`config.mk`:
```
export PLATFORM = ihp-sg13g2
export DESIGN_NAME = key_ctrl
export DESIGN_NICKNAME = d
export VERILOG_FILES = /design/src/rtl/clock_pkg.sv /design/src/rtl/key_debounce.sv /design/src/rtl/key_ctrl.sv
export SDC_FILE = /design/constraint.sdc
export NUM_CORES = 1
export LEC_CHECK = 0
export BUFFER_PORTS_ARGS = -buffer_cell sg13g2_buf_4
export CAP_MARGIN = 20
export CORE_MARGIN = 20
export CORE_UTILIZATION = 30
export CTS_CLUSTER_SIZE = 8
export DETAILED_ROUTE_END_ITERATION = 10
export PLACE_DENSITY_LB_ADDON = 0.25
export SETUP_SLACK_MARGIN = 0.1
export SLEW_MARGIN = 30
export SYNTH_ARGS = -nofsm -noshare
export SYNTH_HDL_FRONTEND = slang
export SYNTH_SLANG_ARGS = --single-unit
export TNS_END_PERCENT = 50
```
`constraint.sdc`:
```
create_clock -name fs -period 1.8 [get_ports fs]
set_clock_uncertainty 0.15 [all_clocks]
set_input_delay 0.18 -clock fs [delete_from_list [all_inputs] [get_ports fs]]
set_output_delay 0.18 -clock fs [all_outputs]
set_load 0.05 [all_outputs]
```
`src/rtl/clock_pkg.sv`:
```
// Shared definitions for the digital clock front end: mode codes and the
// increment auto-repeat state encoding.
package clock_pkg;

    localparam logic [1:0] MK_RUN      = 2'b00;
    localparam logic [1:0] MK_ALM_VIEW = 2'b01;
    localparam logic [1:0] MK_ALM_SET  = 2'b10;
    localparam logic [1:0] MK_TIME_SET = 2'b11;

    typedef enum logic [1:0] {
        IDLE   = 2'b00,
        DELAY  = 2'b01,
        REPEAT = 2'b10
    } inc_state_t;

    // True in the two modes where the increment key edits a field.
    function automatic logic is_setting(input logic [1:0] mode);
        return (mode == MK_ALM_SET) || (mode == MK_TIME_SET);
    endfunction

endpackage

```
`src/rtl/key_debounce.sv`:
```
// One push-button: 2-flop synchroniser followed by a stable-level debouncer.
// press/rel are single-cycle strobes on the edge where the level flips.
module key_debounce #(
    parameter int DEB_CYCLES = 20
) (
    input  logic fs,
    input  logic rst_n,
    input  logic key_n,
    output logic level,
    output logic press,
    output logic rel
);

    localparam int CW = $clog2(DEB_CYCLES + 1);

    logic          sync1;
    logic          sync2;
    logic          sync_pressed;
    logic          flip;
    logic [CW-1:0] cnt;

    // Synchroniser chain; idle pin level is 1 (released).
    always_ff @(posedge fs or negedge rst_n) begin
        if (!rst_n) begin
            sync1 <= 1'b1;
            sync2 <= 1'b1;
        end else begin
            sync1 <= key_n;
            sync2 <= sync1;
        end
    end

    assign sync_pressed = ~sync2;
    // Count reaching DEB_CYCLES on this edge accepts the new level.
    assign flip  = (sync_pressed != level) && (cnt == CW'(DEB_CYCLES - 1));
    assign press = flip & sync_pressed;
    assign rel   = flip & ~sync_pressed;

    // Stable level and disagreement counter.
    always_ff @(posedge fs or negedge rst_n) begin
        if (!rst_n) begin
            level <= 1'b0;
            cnt   <= {CW{1'b0}};
        end else if (sync_pressed == level) begin
            cnt   <= {CW{1'b0}};
        end else if (flip) begin
            level <= sync_pressed;
            cnt   <= {CW{1'b0}};
        end else begin
            cnt   <= cnt + CW'(1);
        end
    end

endmodule

```
`src/rtl/key_ctrl.sv`:
```
// Front-panel key reader: debounced mode/select/increment keys driving the
// mode code, field code and hold-to-repeat increment strobe.
module key_ctrl #(
    parameter int DEB_CYCLES = 20,
    parameter int REP_DELAY  = 500,
    parameter int REP_PERIOD = 100
) (
    input  logic       fs,
    input  logic       rst_n,
    input  logic       key_mode_n,
    input  logic       key_sel_n,
    input  logic       key_inc_n,
    output logic [1:0] mk,
    output logic [1:0] k1,
    output logic       inc_pulse,
    output logic [2:0] key_level
);

    import clock_pkg::*;

    localparam int REP_MAX = (REP_DELAY > REP_PERIOD) ? REP_DELAY : REP_PERIOD;
    localparam int RW      = $clog2(REP_MAX + 1);

    logic          mode_level, sel_level, inc_level;
    logic          mode_press, sel_press, inc_press;
    logic          inc_rel;
    logic [1:0]    unused_rel;
    logic          setting;
    logic          inc_hold;
    inc_state_t    state, state_next;
    logic [RW-1:0] rep_cnt, rep_cnt_next;
    logic [1:0]    mk_next, k1_next;
    logic          pulse_next;

    key_debounce #(.DEB_CYCLES(DEB_CYCLES)) u_deb_mode (
        .fs(fs), .rst_n(rst_n), .key_n(key_mode_n),
        .level(mode_level), .press(mode_press), .rel(unused_rel[0])
    );

    key_debounce #(.DEB_CYCLES(DEB_CYCLES)) u_deb_sel (
        .fs(fs), .rst_n(rst_n), .key_n(key_sel_n),
        .level(sel_level), .press(sel_press), .rel(unused_rel[1])
    );

    key_debounce #(.DEB_CYCLES(DEB_CYCLES)) u_deb_inc (
        .fs(fs), .rst_n(rst_n), .key_n(key_inc_n),
        .level(inc_level), .press(inc_press), .rel(inc_rel)
    );

    assign key_level = {inc_level, sel_level, mode_level};
    assign setting   = is_setting(mk);
    // A release accepted on this edge already cancels any strobe due now.
    assign inc_hold  = inc_level & ~inc_rel;

    // Next mode/field codes and increment FSM transitions.
    always_comb begin
        mk_next      = mk;
        k1_next      = k1;
        state_next   = state;
        rep_cnt_next = rep_cnt;
        pulse_next   = 1'b0;

        if (mode_press) begin
            mk_next = mk + 2'b01;
            k1_next = 2'b00;
        end else if (sel_press && (mk != MK_RUN)) begin
            k1_next = k1 + 2'b01;
        end else begin
            k1_next = k1;
        end

        case (state)
            IDLE: begin
                if (inc_press && setting && !mode_press) begin
                    pulse_next   = 1'b1;
                    rep_cnt_next = RW'(REP_DELAY - 1);
                    state_next   = DELAY;
                end else begin
                    state_next   = IDLE;
                end
            end
            DELAY, REPEAT: begin
                if (mode_press || !inc_hold || !setting) begin
                    state_next   = IDLE;
                    rep_cnt_next = {RW{1'b0}};
                end else if (rep_cnt == {RW{1'b0}}) begin
                    pulse_next   = 1'b1;
                    rep_cnt_next = RW'(REP_PERIOD - 1);
                    state_next   = REPEAT;
                end else begin
                    rep_cnt_next = rep_cnt - RW'(1);
                end
            end
            default: begin
                state_next   = IDLE;
                rep_cnt_next = {RW{1'b0}};
            end
        endcase
    end

    // Registered outputs and FSM state.
    always_ff @(posedge fs or negedge rst_n) begin
        if (!rst_n) begin
            mk        <= MK_RUN;
            k1        <= 2'b00;
            inc_pulse <= 1'b0;
            state     <= IDLE;
            rep_cnt   <= {RW{1'b0}};
        end else begin
            mk        <= mk_next;
            k1        <= k1_next;
            inc_pulse <= pulse_next;
            state     <= state_next;
            rep_cnt   <= rep_cnt_next;
        end
    end

endmodule

```
==> summary.log, run 1 <==
[clock_network] latest clock arrival within the worst-skew pair 0.22 ns
[final_layout] diodes inserted 0
[global_route] Metal3 Track Usage GR 5.34%
[pwr] peak ir drop on the vdd network 0.00232 V
[synthesis] Netlist cell types 30
[clock_network] H-tree levels 3
[setup_path] highest-delay cell along the critical path nor3_2
[floorplan] CORE AREA 10800 µm²
[global_route] initial antenna violation count 0
[floorplan] number of core rows 27
[sta] final setup fails 0
[route] total vias in the final route 1310
[setup_path] startpoint type of the worst setup path flop
[synthesis] proportion of synthesized chip area in sequential cells 58.4%
[final_layout] Layout Nets 219
[global_route] Metal4 track utilization from global routing 0%
[sta] minimum period implied by the final worst setup slack 1.38 ns
[setup_path] Setup CP Type reg2reg
[sta] final hold slack 0.0468 ns
[place] RePlAce Congestion 0.465
[synthesis] cell count after synthesis 184
[synthesis] Synth warnings 1
[clock_network] Bufs on Longest Clock Path 2
[sta] count of final hold-check violations 0
[global_route] first-pass GRT wire length 7860 µm
[run] max_cap viols 0
[global_route] GR Layer Usage Metal2 8.27%
[sta] final cycle utilization of the critical path 76.7%
[floorplan] effective utilization at floorplan 31.2%
[floorplan] count of inserted tapcells 0
[floorplan] area enclosed by the die boundary 21300 µm²
[sta] Relative slew margins 87.7%
[global_route] overflow left after global routing 0
[sta] Worst Max-Slew Pin Slew 0.309 ns
[clock_network] clock tree root driver cell buf_4
[global_route] gr usage total 3.31%
[place] Port Buffers 12
[route] Initial DRT Pass Iterations 4
[final_layout] synthesis-to-finish area growth 11.6%
[setup_path] Crit. End Element flop
[pwr] Static Leakage 454 nW
[clock_network] clock-pin slew of the registers on the worst-case setup and hold paths 0.04 ns
[route] Starting DRT DRC Count 28
[sta] Setup TNS Final 0 ns
[clock_network] total clock buffers created by CTS 9
[route] Via density 6.18
[synthesis] synthesized cell area 3360 µm²
[synthesis] area share of the largest cell type after synthesis 58.4%
[setup_path] Cell Chain, Critical Path and2_2 > and4_1 > nor3_2 > buf_1 > nand3_1 > a22oi_1
[global_route] number of global-route vias before repair 1377
[route] Post-route DRC 0
[synthesis] syn avg cell area 18.3 µm²
[global_route] pin count of the biggest net entering global routing 9
[route] remaining antenna violation count after routing 0
[clock_network] clock sink count 40
[outcome] run status finished, final reports clean
[floorplan] Die Height 146 µm
[floorplan] Top-Level Pins 13
[synthesis] ys flop type dfrbpq_1
[floorplan] die outline width 146 µm
[setup_path] slowest cell delay on critical path 0.24 ns
[synthesis] total of flip-flops plus latches after synthesis 40
[sta] unrepaired setup endpoints after global routing false
[setup_path] required time reported for the critical path endpoint 1.75 ns
[hold_path] worst hold path class reg2reg
[pwr] total power divided by cell area 441 nW/µm²
[synthesis] largest cells by area after synthesis dfrbpq_1 (58%), xnor2_1 (4.3%), o21ai_1 (4.1%)
[sta] Final Max Slew Viols 0
[global_route] global routing's busiest layer Metal2
[setup_path] Arrival @ worst endpoint 1.33 ns
[route] detailed-route wire length 4690 µm
[sta] fmax 724 MHz
[synthesis] Net Count, Synth 189
[setup_path] biggest fanout along the worst timing path 8
[route] routed wire length per instance 22.1 µm
[synthesis] biggest area consumer among synthesized cells dfrbpq_1
[sta] number of max-fanout violations in the final report 0
[clock_network] clock tree from TritonCTS built
[final_layout] share of cells above drive strength 1 13.2%
[place] Post-DP HPWL 3460 µm
[path summary, 6_finish.rpt]
check,start,to,slack (ns),depth (start not counted)
worst min-delay path,u_deb_sel.sync1,u_deb_sel.sync2,0.05,0
max in group asynchronous,rst_n,u_deb_sel.sync2,0.66,4
min in group asynchronous,rst_n,rep_cnt[2],0.38,2
worst min register to register,u_deb_sel.sync1,u_deb_sel.sync2,0.05,0
worst max-delay path,u_deb_mode.cnt[0],rep_cnt[4],0.42,6
worst max register to register,u_deb_mode.cnt[0],rep_cnt[4],0.42,6
[power by group]
part / switching, mW / total [mW] / internal (mW)
sequential: 0.0130 / 1.23 / 1.22
combinational: 0.0256 / 0.0488 / 0.0232
clock: 0.186 / 0.370 / 0.183
[cell families (layout without fill, tap and decap cells)]
group,count (synthesis),after routing,synth area share [%]
buffers and inverters,21,49,3.78
multiplexers,3,3,1.62
flip-flops,40,40,58.4
AND/OR/NAND/NOR,71,71,19.9
AO/OA/AOI/OAI,32,32,9.02
XOR/XNOR,17,17,7.35
[per-stage QoR]
stage	util, %	cell area [µm²]	instances	setup WS [ns]	total power [mW]
2_1_floorplan	-	3360	184	0.566	1.27
3_3_place_gp	32.9	3550	199	0.437	1.29
3_5_place_dp	32.9	3550	199	0.421	1.29
4_1_cts	34.6	3730	211	0.401	1.67
5_1_grt	34.8	3750	212	0.301	1.71
6_report	34.8	3750	212	0.420	1.65
[cell usage in the layout, fill, tap and decap left out, drive strengths merged]
cell type / Yosys / layout
a21o: 1 / 1
a21oi: 11 / 11
a22oi: 5 / 5
and2: 1 / 1
and3: 1 / 1
and4: 1 / 1
buf: 5 / 29
dfrbpq: 40 / 40
dlygate4sd3: 0 / 4
inv: 16 / 16
mux2: 3 / 3
nand2: 14 / 14
nand2b: 5 / 5
nand3: 9 / 9
nand4: 4 / 4
nor2: 15 / 15
nor2b: 5 / 5
nor3: 9 / 9
nor4: 4 / 4
o21ai: 15 / 15
or2: 1 / 1
or3: 1 / 1
or4: 1 / 1
xnor2: 10 / 10
xor2: 7 / 7
[flip-flops by register name, summed over array words and instances, names as in the netlist]
signal	cells
inc_pulse	1
u_deb_inc.sync2	1
u_deb_mode.level	1
u_deb_sel.sync2	1
k1	2
u_deb_mode.sync1	1
state	2
rep_cnt	9
u_deb_inc.sync1	1
u_deb_sel.cnt	5
u_deb_inc.level	1
u_deb_inc.cnt	5
u_deb_mode.cnt	5
u_deb_mode.sync2	1
mk	2
u_deb_sel.sync1	1
u_deb_sel.level	1
[area by class of cell]
cell class | count | area [µm²]
fill | 694 | 7030
inverter | 16 | 87.1
clock buffer | 9 | 131
sequential | 40 | 1960
multi-input combinational | 123 | 1270
timing repair buffer | 24 | 298
[per-layer routing]
metal   wire [µm]  part of all wire, %
Metal4         13                 0.28
Metal3       2090                   44
Metal2       2560                   55
Metal5         28                 0.60
[cell usage after synthesis, drive strengths merged (3+ instances only)]
master	instances
a21oi	11
a22oi	5
buf	5
dfrbpq	40
inv	16
mux2	3
nand2	14
nand2b	5
nand3	9
nand4	4
nor2	15
nor2b	5
nor3	9
nor4	4
o21ai	15
xnor2	10
xor2	7
[timing repair]
action,4_1_cts,5_1_grt
setup endpoints to repair,0,0
setup buffers,0,0
endpoints found under the hold margin,3,3
hold buffers,3,1
resized for setup,0,0
[worst max-delay path, delay by kind of cell, from the launching register on]
family,cells,cell delay (ns)
and+or+nand+nor,4,0.60
AOI/OAI and AO/OA,1,0.10
buffers and inverters,1,0.20
DFF,1,0.20
Power figures use the tool's default switching activity.
==> inputs of run 2 (changes only) <==
==> constraint.sdc (replaced) <==
create_clock -name fs -period 1.3 [get_ports fs]
set_clock_uncertainty 0.15 [all_clocks]
set_input_delay 0.13 -clock fs [delete_from_list [all_inputs] [get_ports fs]]
set_output_delay 0.13 -clock fs [all_outputs]
set_load 0.05 [all_outputs]
==> run 2 against run 1 <==
Utilization is 2.8 points higher; first-iteration DRC count grew to 2.8 times the previous value; die area stayed put; global-route usage is 0.34 points higher; routed wire length is 12% higher; hold slack worse by 0.00053 ns; via count is 8.7% higher; total power is 44% higher; sequential share of layout area is 3.7 points lower; final cell count is 16% higher; clock power is 63% higher; sequential cell count stayed put; critical path type unchanged.
==> summary.log, run 2 (synthesis gave the netlist of run 1 again) <==
[outcome] run status finished, final reports clean
[setup_path] required time reported for the critical path endpoint 1.25 ns
[global_route] pin count of the biggest net entering global routing 9
[floorplan] CORE AREA 10800 µm²
[hold_path] worst hold path class reg2reg
[final_layout] FF+latch area 1970 µm²
[pwr] total power divided by cell area 588 nW/µm²
[final_layout] Layout Nets 245
[setup_path] depth of the worst register-to-register path 6
[global_route] initial antenna violation count 0
[sta] count of final hold-check violations 0
[final_layout] diodes inserted 0
[floorplan] Die Height 146 µm
[setup_path] Arrival @ worst endpoint 1.21 ns
[final_layout] max reg flops 9
[place] Post-DP HPWL 3770 µm
[place] RePlAce Congestion 0.469
[setup_path] Reg-to-Reg Start state[0]
[sta] Final Max Slew Viols 0
[clock_network] clock-pin slew of the registers on the worst-case setup and hold paths 0.04 ns
[pwr] Final Total Pwr 2.38 mW
[run] max_cap viols 0
[global_route] first-pass GRT wire length 8700 µm
[hold_path] hold path start u_deb_mode.sync1
[floorplan] count of inserted tapcells 0
[clock_network] H-tree levels 3
[sta] Setup TNS Final 0 ns
[final_layout] number of fill cells in the layout 677
[sta] final setup fails 0
[pwr] peak ir drop on the vdd network 0.00329 V
[route] Initial DRT Pass Iterations 4
[place] minimum setup slack after placement 0.0176 ns
[final_layout] combined area of the multi-input logic cells 1300 µm²
[setup_path] biggest fanout along the worst timing path 5
[pwr] Static Leakage 441 nW
[sta] unrepaired setup endpoints after global routing true
[setup_path] startpoint type of the worst setup path flop
[place] Port Buffers 12
[setup_path] Setup CP Type reg2reg
[clock_network] total clock buffers created by CTS 9
[clock_network] clock sink count 40
[route] detailed-route wire length 5240 µm
[global_route] number of global-route vias before repair 1504
[sta] Worst Max-Slew Pin Slew 0.265 ns
[clock_network] clock tree root driver cell buf_4
[route] Starting DRT DRC Count 78
[final_layout] share of cells above drive strength 1 18.4%
[global_route] gr usage total 3.65%
[sta] final cycle utilization of the critical path 96.3%
[hold_path] Hold Path Cell Cnt 0
[floorplan] effective utilization at floorplan 31.2%
[clock_network] clock tree from TritonCTS built
[route] remaining antenna violation count after routing 0
[final_layout] synthesis-to-finish area growth 20.6%
[hold_path] capture endpoint of the worst hold path u_deb_mode.sync2
[floorplan] number of core rows 27
[route] total vias in the final route 1424
[route] Via density 5.81
[sta] fmax 798 MHz
[floorplan] Top-Level Pins 13
[clock_network] Bufs on Longest Clock Path 2
[floorplan] area enclosed by the die boundary 21300 µm²
[route] Post-route DRC 0
[sta] number of max-fanout violations in the final report 0
[clock_network] latest clock arrival within the worst-skew pair 0.22 ns
[final_layout] most used cells in the layout excluding fill and tap cells dfrbpq_1 (36), buf_1 (34), buf_4 (22), inv_1 (16)
[final_layout] register name with the most flops rep_cnt
[setup_path] terminus of the critical flop-to-flop path rep_cnt[7]
[sta] min setup slack post-route 0.0476 ns
[final_layout] commonest non-fill, non-tap cell in the layout dfrbpq_1
[setup_path] register-to-register path setup slack 0.05 ns
[global_route] overflow left after global routing 0
[setup_path] Crit. End Element flop
[floorplan] die outline width 146 µm
[sta] minimum period implied by the final worst setup slack 1.25 ns
[sta] Relative slew margins 89.4%
[route] routed wire length per instance 21.4 µm
## run 2: worst max-delay path by stage
stage | slack [ns] | cells after the start | end | from
floorplan | 0.16 | 5 | rep_cnt[1] | u_deb_inc.cnt[0]
global placement | 0.02 | 6 | rep_cnt[7] | state[0]
detailed placement | 0.02 | 6 | rep_cnt[7] | state[0]
CTS | 0.07 | 6 | rep_cnt[7] | state[0]
global route | 0.01 | 6 | state[0] | state[0]
finish | 0.05 | 6 | rep_cnt[7] | state[0]
## run 2: power by group
group / internal [mW] / switching, mW / total [mW]
clock: 0.314 / 0.287 / 0.602
combinational: 0.0354 / 0.0392 / 0.0746
sequential: 1.69 / 0.0173 / 1.71
## run 2: cell type report
cell class | instances | area share [%]
Clock buffer | 16 | 4.48
Inverter | 16 | 2.15
Multi-Input combinational cell | 123 | 32.0
Sequential cell | 40 | 48.6
Timing Repair Buffer | 50 | 12.8
## run 2: per-stage QoR
step                      util, %  hold slack [ns]  cell area (µm²)  cells
after floorplan                 -           0.0308             3360    184
after global placement       34.1           0.0355             3670    214
after detailed placement     34.1           0.0342             3670    214
after CTS                    36.9           0.0462             3970    238
after global routing         37.6           0.0580             4050    245
final                        37.6           0.0462             4050    245
## run 2: worst max-delay path, stage by stage (launching register included)
cell	delay [ns]
dfrbpq_2	0.20
xor2_1	0.15
nand3_1	0.11
nor3_2	0.16
buf_2	0.15
nand4_1	0.14
nand4_1	0.06
## run 2: layer usage
metal   share of wire (%)  GRT usage, %  wire length, µm
Metal3                 47          6.24             2440
Metal4                1.5             0               77
Metal2                 52          8.63             2720
Metal5                  0             0                0
## run 2: repair_timing
action / in CTS / in global routing
resized for setup: 5 / 8
hold buffers: 4 / 0
cloned: 0 / 0
setup buffers: 4 / 7
pin swaps: 5 / 4
endpoints found under the hold margin: 8 / 0
setup endpoints to repair: 10 / 15
==> inputs of run 3 (changes only) <==
--- a/config.mk
+++ b/config.mk
@@ -5,12 +5,15 @@
 export SDC_FILE = /design/constraint.sdc
 export NUM_CORES = 1
 export LEC_CHECK = 0
+export ABC_AREA = 1
 export BUFFER_PORTS_ARGS = -buffer_cell sg13g2_buf_4
 export CAP_MARGIN = 20
 export CORE_MARGIN = 20
 export CORE_UTILIZATION = 30
 export CTS_CLUSTER_SIZE = 8
 export DETAILED_ROUTE_END_ITERATION = 10
+export GPL_ROUTABILITY_DRIVEN = 1
+export MAX_ROUTING_LAYER = Metal4
 export PLACE_DENSITY_LB_ADDON = 0.25
 export SETUP_SLACK_MARGIN = 0.1
 export SLEW_MARGIN = 30
==> run 3 against run 2 <==
Synthesized area is 1.0% lower; synthesized cell count is 7.6% higher; utilization is 1.1 points lower; final cell count stayed put; register-to-register slack better by 0.06 ns; via count is 5.5% lower; routed wire length is 9.7% lower; setup slack better by 0.060 ns; count of clock-buffer cells in the layout is 7 lower; first-iteration DRC count is 46% lower; critical endpoint unchanged.
==> summary.log, run 3 <==
[outcome] run status finished, final reports clean
[synthesis] largest cells by area after synthesis dfrbpq_1 (59%), nand2_1 (6.3%), nor3_1 (4.4%)
[clock_network] clock tree from TritonCTS built
[run] max_cap viols 0
[clock_network] H-tree levels 3
[sta] minimum period implied by the final worst setup slack 1.19 ns
[pwr] sequential share of power 74.5%
[synthesis] area share of the largest cell type after synthesis 59.0%
[place] Port Buffers 12
[setup_path] slowest cell delay on critical path 0.22 ns
[setup_path] delay-heaviest family, CP simple AND/OR/NAND/NOR gates
[final_layout] register name with the most flops rep_cnt
[sta] unrepaired setup endpoints after global routing true
[synthesis] compound-gate portion of the synthesized area 6.00%
[final_layout] commonest non-fill, non-tap cell in the layout dfrbpq_1
[setup_path] startpoint type of the worst setup path flop
[sta] Worst Max-Slew Pin Slew 0.222 ns
[floorplan] number of core rows 27
[pwr] total power divided by cell area 585 nW/µm²
[setup_path] required time reported for the critical path endpoint 1.26 ns
[synthesis] biggest area consumer among synthesized cells dfrbpq_1
[clock_network] clock-pin slew of the registers on the worst-case setup and hold paths 0.04 ns
[final_layout] most used cells in the layout excluding fill and tap cells dfrbpq_1 (33), nand2_1 (26), inv_1 (25), buf_1 (23), buf_4 (22)
[place] RePlAce Congestion 0.603
[floorplan] area enclosed by the die boundary 21100 µm²
[floorplan] effective utilization at floorplan 31.1%
[route] routed wl Metal3 2140 µm
[setup_path] biggest fanout along the worst timing path 5
[route] Detail Route Metal4 WL 31 µm
[setup_path] depth of the worst register-to-register path 7
[final_layout] max reg flops 9
[hold_path] worst hold path class reg2reg
[synthesis] proportion of synthesized chip area in sequential cells 59.0%
[final_layout] Layout Nets 252
[global_route] overflow left after global routing 0
[setup_path] Crit. End Element flop
[synthesis] total of flip-flops plus latches after synthesis 40
[setup_path] Cell Chain, Critical Path nor3_2 > nand2_1 > nor3_1 > nor2b_2 > buf_2 > o21ai_1 > nand2_1
[final_layout] share of cells above drive strength 1 19.6%
[final_layout] synthesis-to-finish area growth 17.3%
[route] Post-route DRC 0
[synthesis] multiplexer area fraction after synthesis 0%
[pwr] part of the total power dissipated in the clock network 22.8%
[setup_path] highest-delay cell along the critical path dfrbpq_1
[floorplan] count of inserted tapcells 0
[synthesis] ys flop type dfrbpq_1
[clock_network] clock sink count 40
[route] remaining antenna violation count after routing 0
[global_route] initial antenna violation count 0
[final_layout] summed area of non-filler cells in the final layout 3900 µm²
[route] Starting DRT DRC Count 42
[route] Via density 5.49
[sta] Relative slew margins 91.2%
[route] routed wire length per instance 19.3 µm
[global_route] gr usage total 4.55%
[floorplan] Top-Level Pins 13
[synthesis] Netlist cell types 24
[synthesis] cell count after synthesis 198
[route] total vias in the final route 1345
[sta] Final Max Slew Viols 0
[floorplan] Die Height 145 µm
[pwr] internal power summed over all cells 1.97 mW
[route] detailed-route wire length 4730 µm
[final_layout] diodes inserted 0
[synthesis] XOR/XNOR share of the synthesized area 4.80%
[hold_path] capture endpoint of the worst hold path u_deb_inc.sync2
[global_route] pin count of the biggest net entering global routing 9
[sta] final cycle utilization of the critical path 91.7%
[setup_path] register-to-register path setup slack 0.11 ns
[clock_network] latest clock arrival within the worst-skew pair 0.22 ns
[sta] final setup fails 0
[sta] Setup TNS Final 0 ns
[hold_path] hold path start u_deb_inc.sync1
[hold_path] Hold Path Cell Cnt 0
[setup_path] Arrival @ worst endpoint 1.15 ns
[clock_network] total clock buffers created by CTS 9
[route] DRT Metal2 WL 2560 µm
[synthesis] most instantiated library cell after synthesis dfrbpq_1
[global_route] first-pass GRT wire length 7690 µm
[synthesis] syn avg cell area 16.8 µm²
[pwr] Static Leakage 442 nW
[synthesis] simple-gate portion of the synthesized area 24.1%
[route] Initial DRT Pass Iterations 4
[clock_network] clock tree root driver cell buf_4
[setup_path] Bufs and invs on worst path 1
[setup_path] Reg-to-Reg Start u_deb_inc.cnt[2]
[setup_path] terminus of the critical flop-to-flop path rep_cnt[7]
[clock_network] Bufs on Longest Clock Path 2
[pwr] proportion of power drawn by combinational gates 2.8%
[place] Post-DP HPWL 3380 µm
[place] Post-DP Area 3570 µm²
[sta] number of max-fanout violations in the final report 0
[pwr] net switching power 0.312 mW
[setup_path] Setup CP Type reg2reg
[synthesis] synthesized cell area 3320 µm²
[setup_path] Crit path top cell by count nand2_1
[pwr] switch share 13.7%
[floorplan] die outline width 145 µm
[sta] count of final hold-check violations 0
[synthesis] most instantiated cells after synthesis dfrbpq_1 (40), nand2_1 (29), inv_1 (26)
[synthesis] Net Count, Synth 203
[global_route] number of global-route vias before repair 1397
[route] top routing layer in use Metal4
[sta] fmax 839 MHz
[pwr] peak ir drop on the vdd network 0.00325 V
[synthesis] combinational family with the most area after synthesis simple AND/OR/NAND/NOR gates
[synthesis] Synth warnings 1
[floorplan] CORE AREA 10700 µm²
run 3: cell types whose count changed after synthesis, sizes merged, moves of 2 or more:
cell,previous run,this run
mux2,3,0
o21ai,15,11
nand2b,5,3
a22oi,5,0
nor3,9,17
and2,1,4
nor4,4,0
nand2,14,32
xor2,7,1
nor2,15,18
inv,16,27
run 3: cell families after synthesis:
group / after synthesis
compound gates: 22
buf+inv: 32
simple gates: 93
flops: 40
xor+xnor: 11
run 3: per-stage QoR:
| stage | total power, mW | utilization (%) | hold slack [ns] | instances | setup slack, ns |
|---|---|---|---|---|---|
| 2_1_floorplan | 1.74 | - | 0.0308 | 198 | 0.157 |
| 3_3_place_gp | 1.77 | 33.4 | 0.0347 | 221 | 0.0641 |
| 3_5_place_dp | 1.77 | 33.4 | 0.0367 | 221 | 0.0665 |
| 4_1_cts | 2.29 | 35.5 | 0.0483 | 236 | 0.0911 |
| 5_1_grt | 2.35 | 36.5 | 0.0498 | 245 | 0.0463 |
| 6_report | 2.28 | 36.5 | 0.0469 | 245 | 0.107 |
run 3: timing repair:
action / 4_1_cts / 5_1_grt
setup buffers: 2 / 9
gates resized for setup: 2 / 13
endpoints found under the setup margin: 9 / 13
pin swaps: 1 / 3
endpoints found under the hold margin: 5 / 0
hold buffers: 4 / 0
run 3: how the worst max path moves through the flow:
| stage | start | endpoint | slack (ns) | cells past startpoint |
|---|---|---|---|---|
| 6_report | u_deb_inc.cnt[2] | rep_cnt[7] | 0.11 | 7 |
| 5_1_grt | u_deb_inc.cnt[2] | rep_cnt[4] | 0.05 | 7 |
| 4_1_cts | u_deb_inc.cnt[0] | inc_pulse | 0.09 | 7 |
| 3_5_place_dp | u_deb_inc.cnt[0] | inc_pulse | 0.07 | 7 |
| 3_3_place_gp | u_deb_inc.cnt[0] | inc_pulse | 0.06 | 7 |
| 2_1_floorplan | u_deb_mode.cnt[0] | rep_cnt[1] | 0.16 | 8 |
run 3: layer usage:
metal / global-route usage (%) / up-vias
Metal1: - / 765
Metal5: - / -
Metal4: 0 / 0
Metal3: 5.64 / 8
Metal2: 7.65 / 572
run 3: power by group through the flow:
stage | sequential (mW) | combinational [mW] | clock, mW
after floorplan | 1.71 | 0.0235 | 0
after global placement | 1.71 | 0.0554 | 0
after detailed placement | 1.71 | 0.0549 | 0
after CTS | 1.69 | 0.0626 | 0.534
after global routing | 1.70 | 0.0727 | 0.579
final | 1.70 | 0.0636 | 0.519
run 3: area by class of cell:
cell class                 instances  area (µm²)
clock buffer                       9         131
fill                             687        6780
multi-input combinational        126        1180
sequential                        40        1970
timing repair buffer              43         463
inverter                          27         154
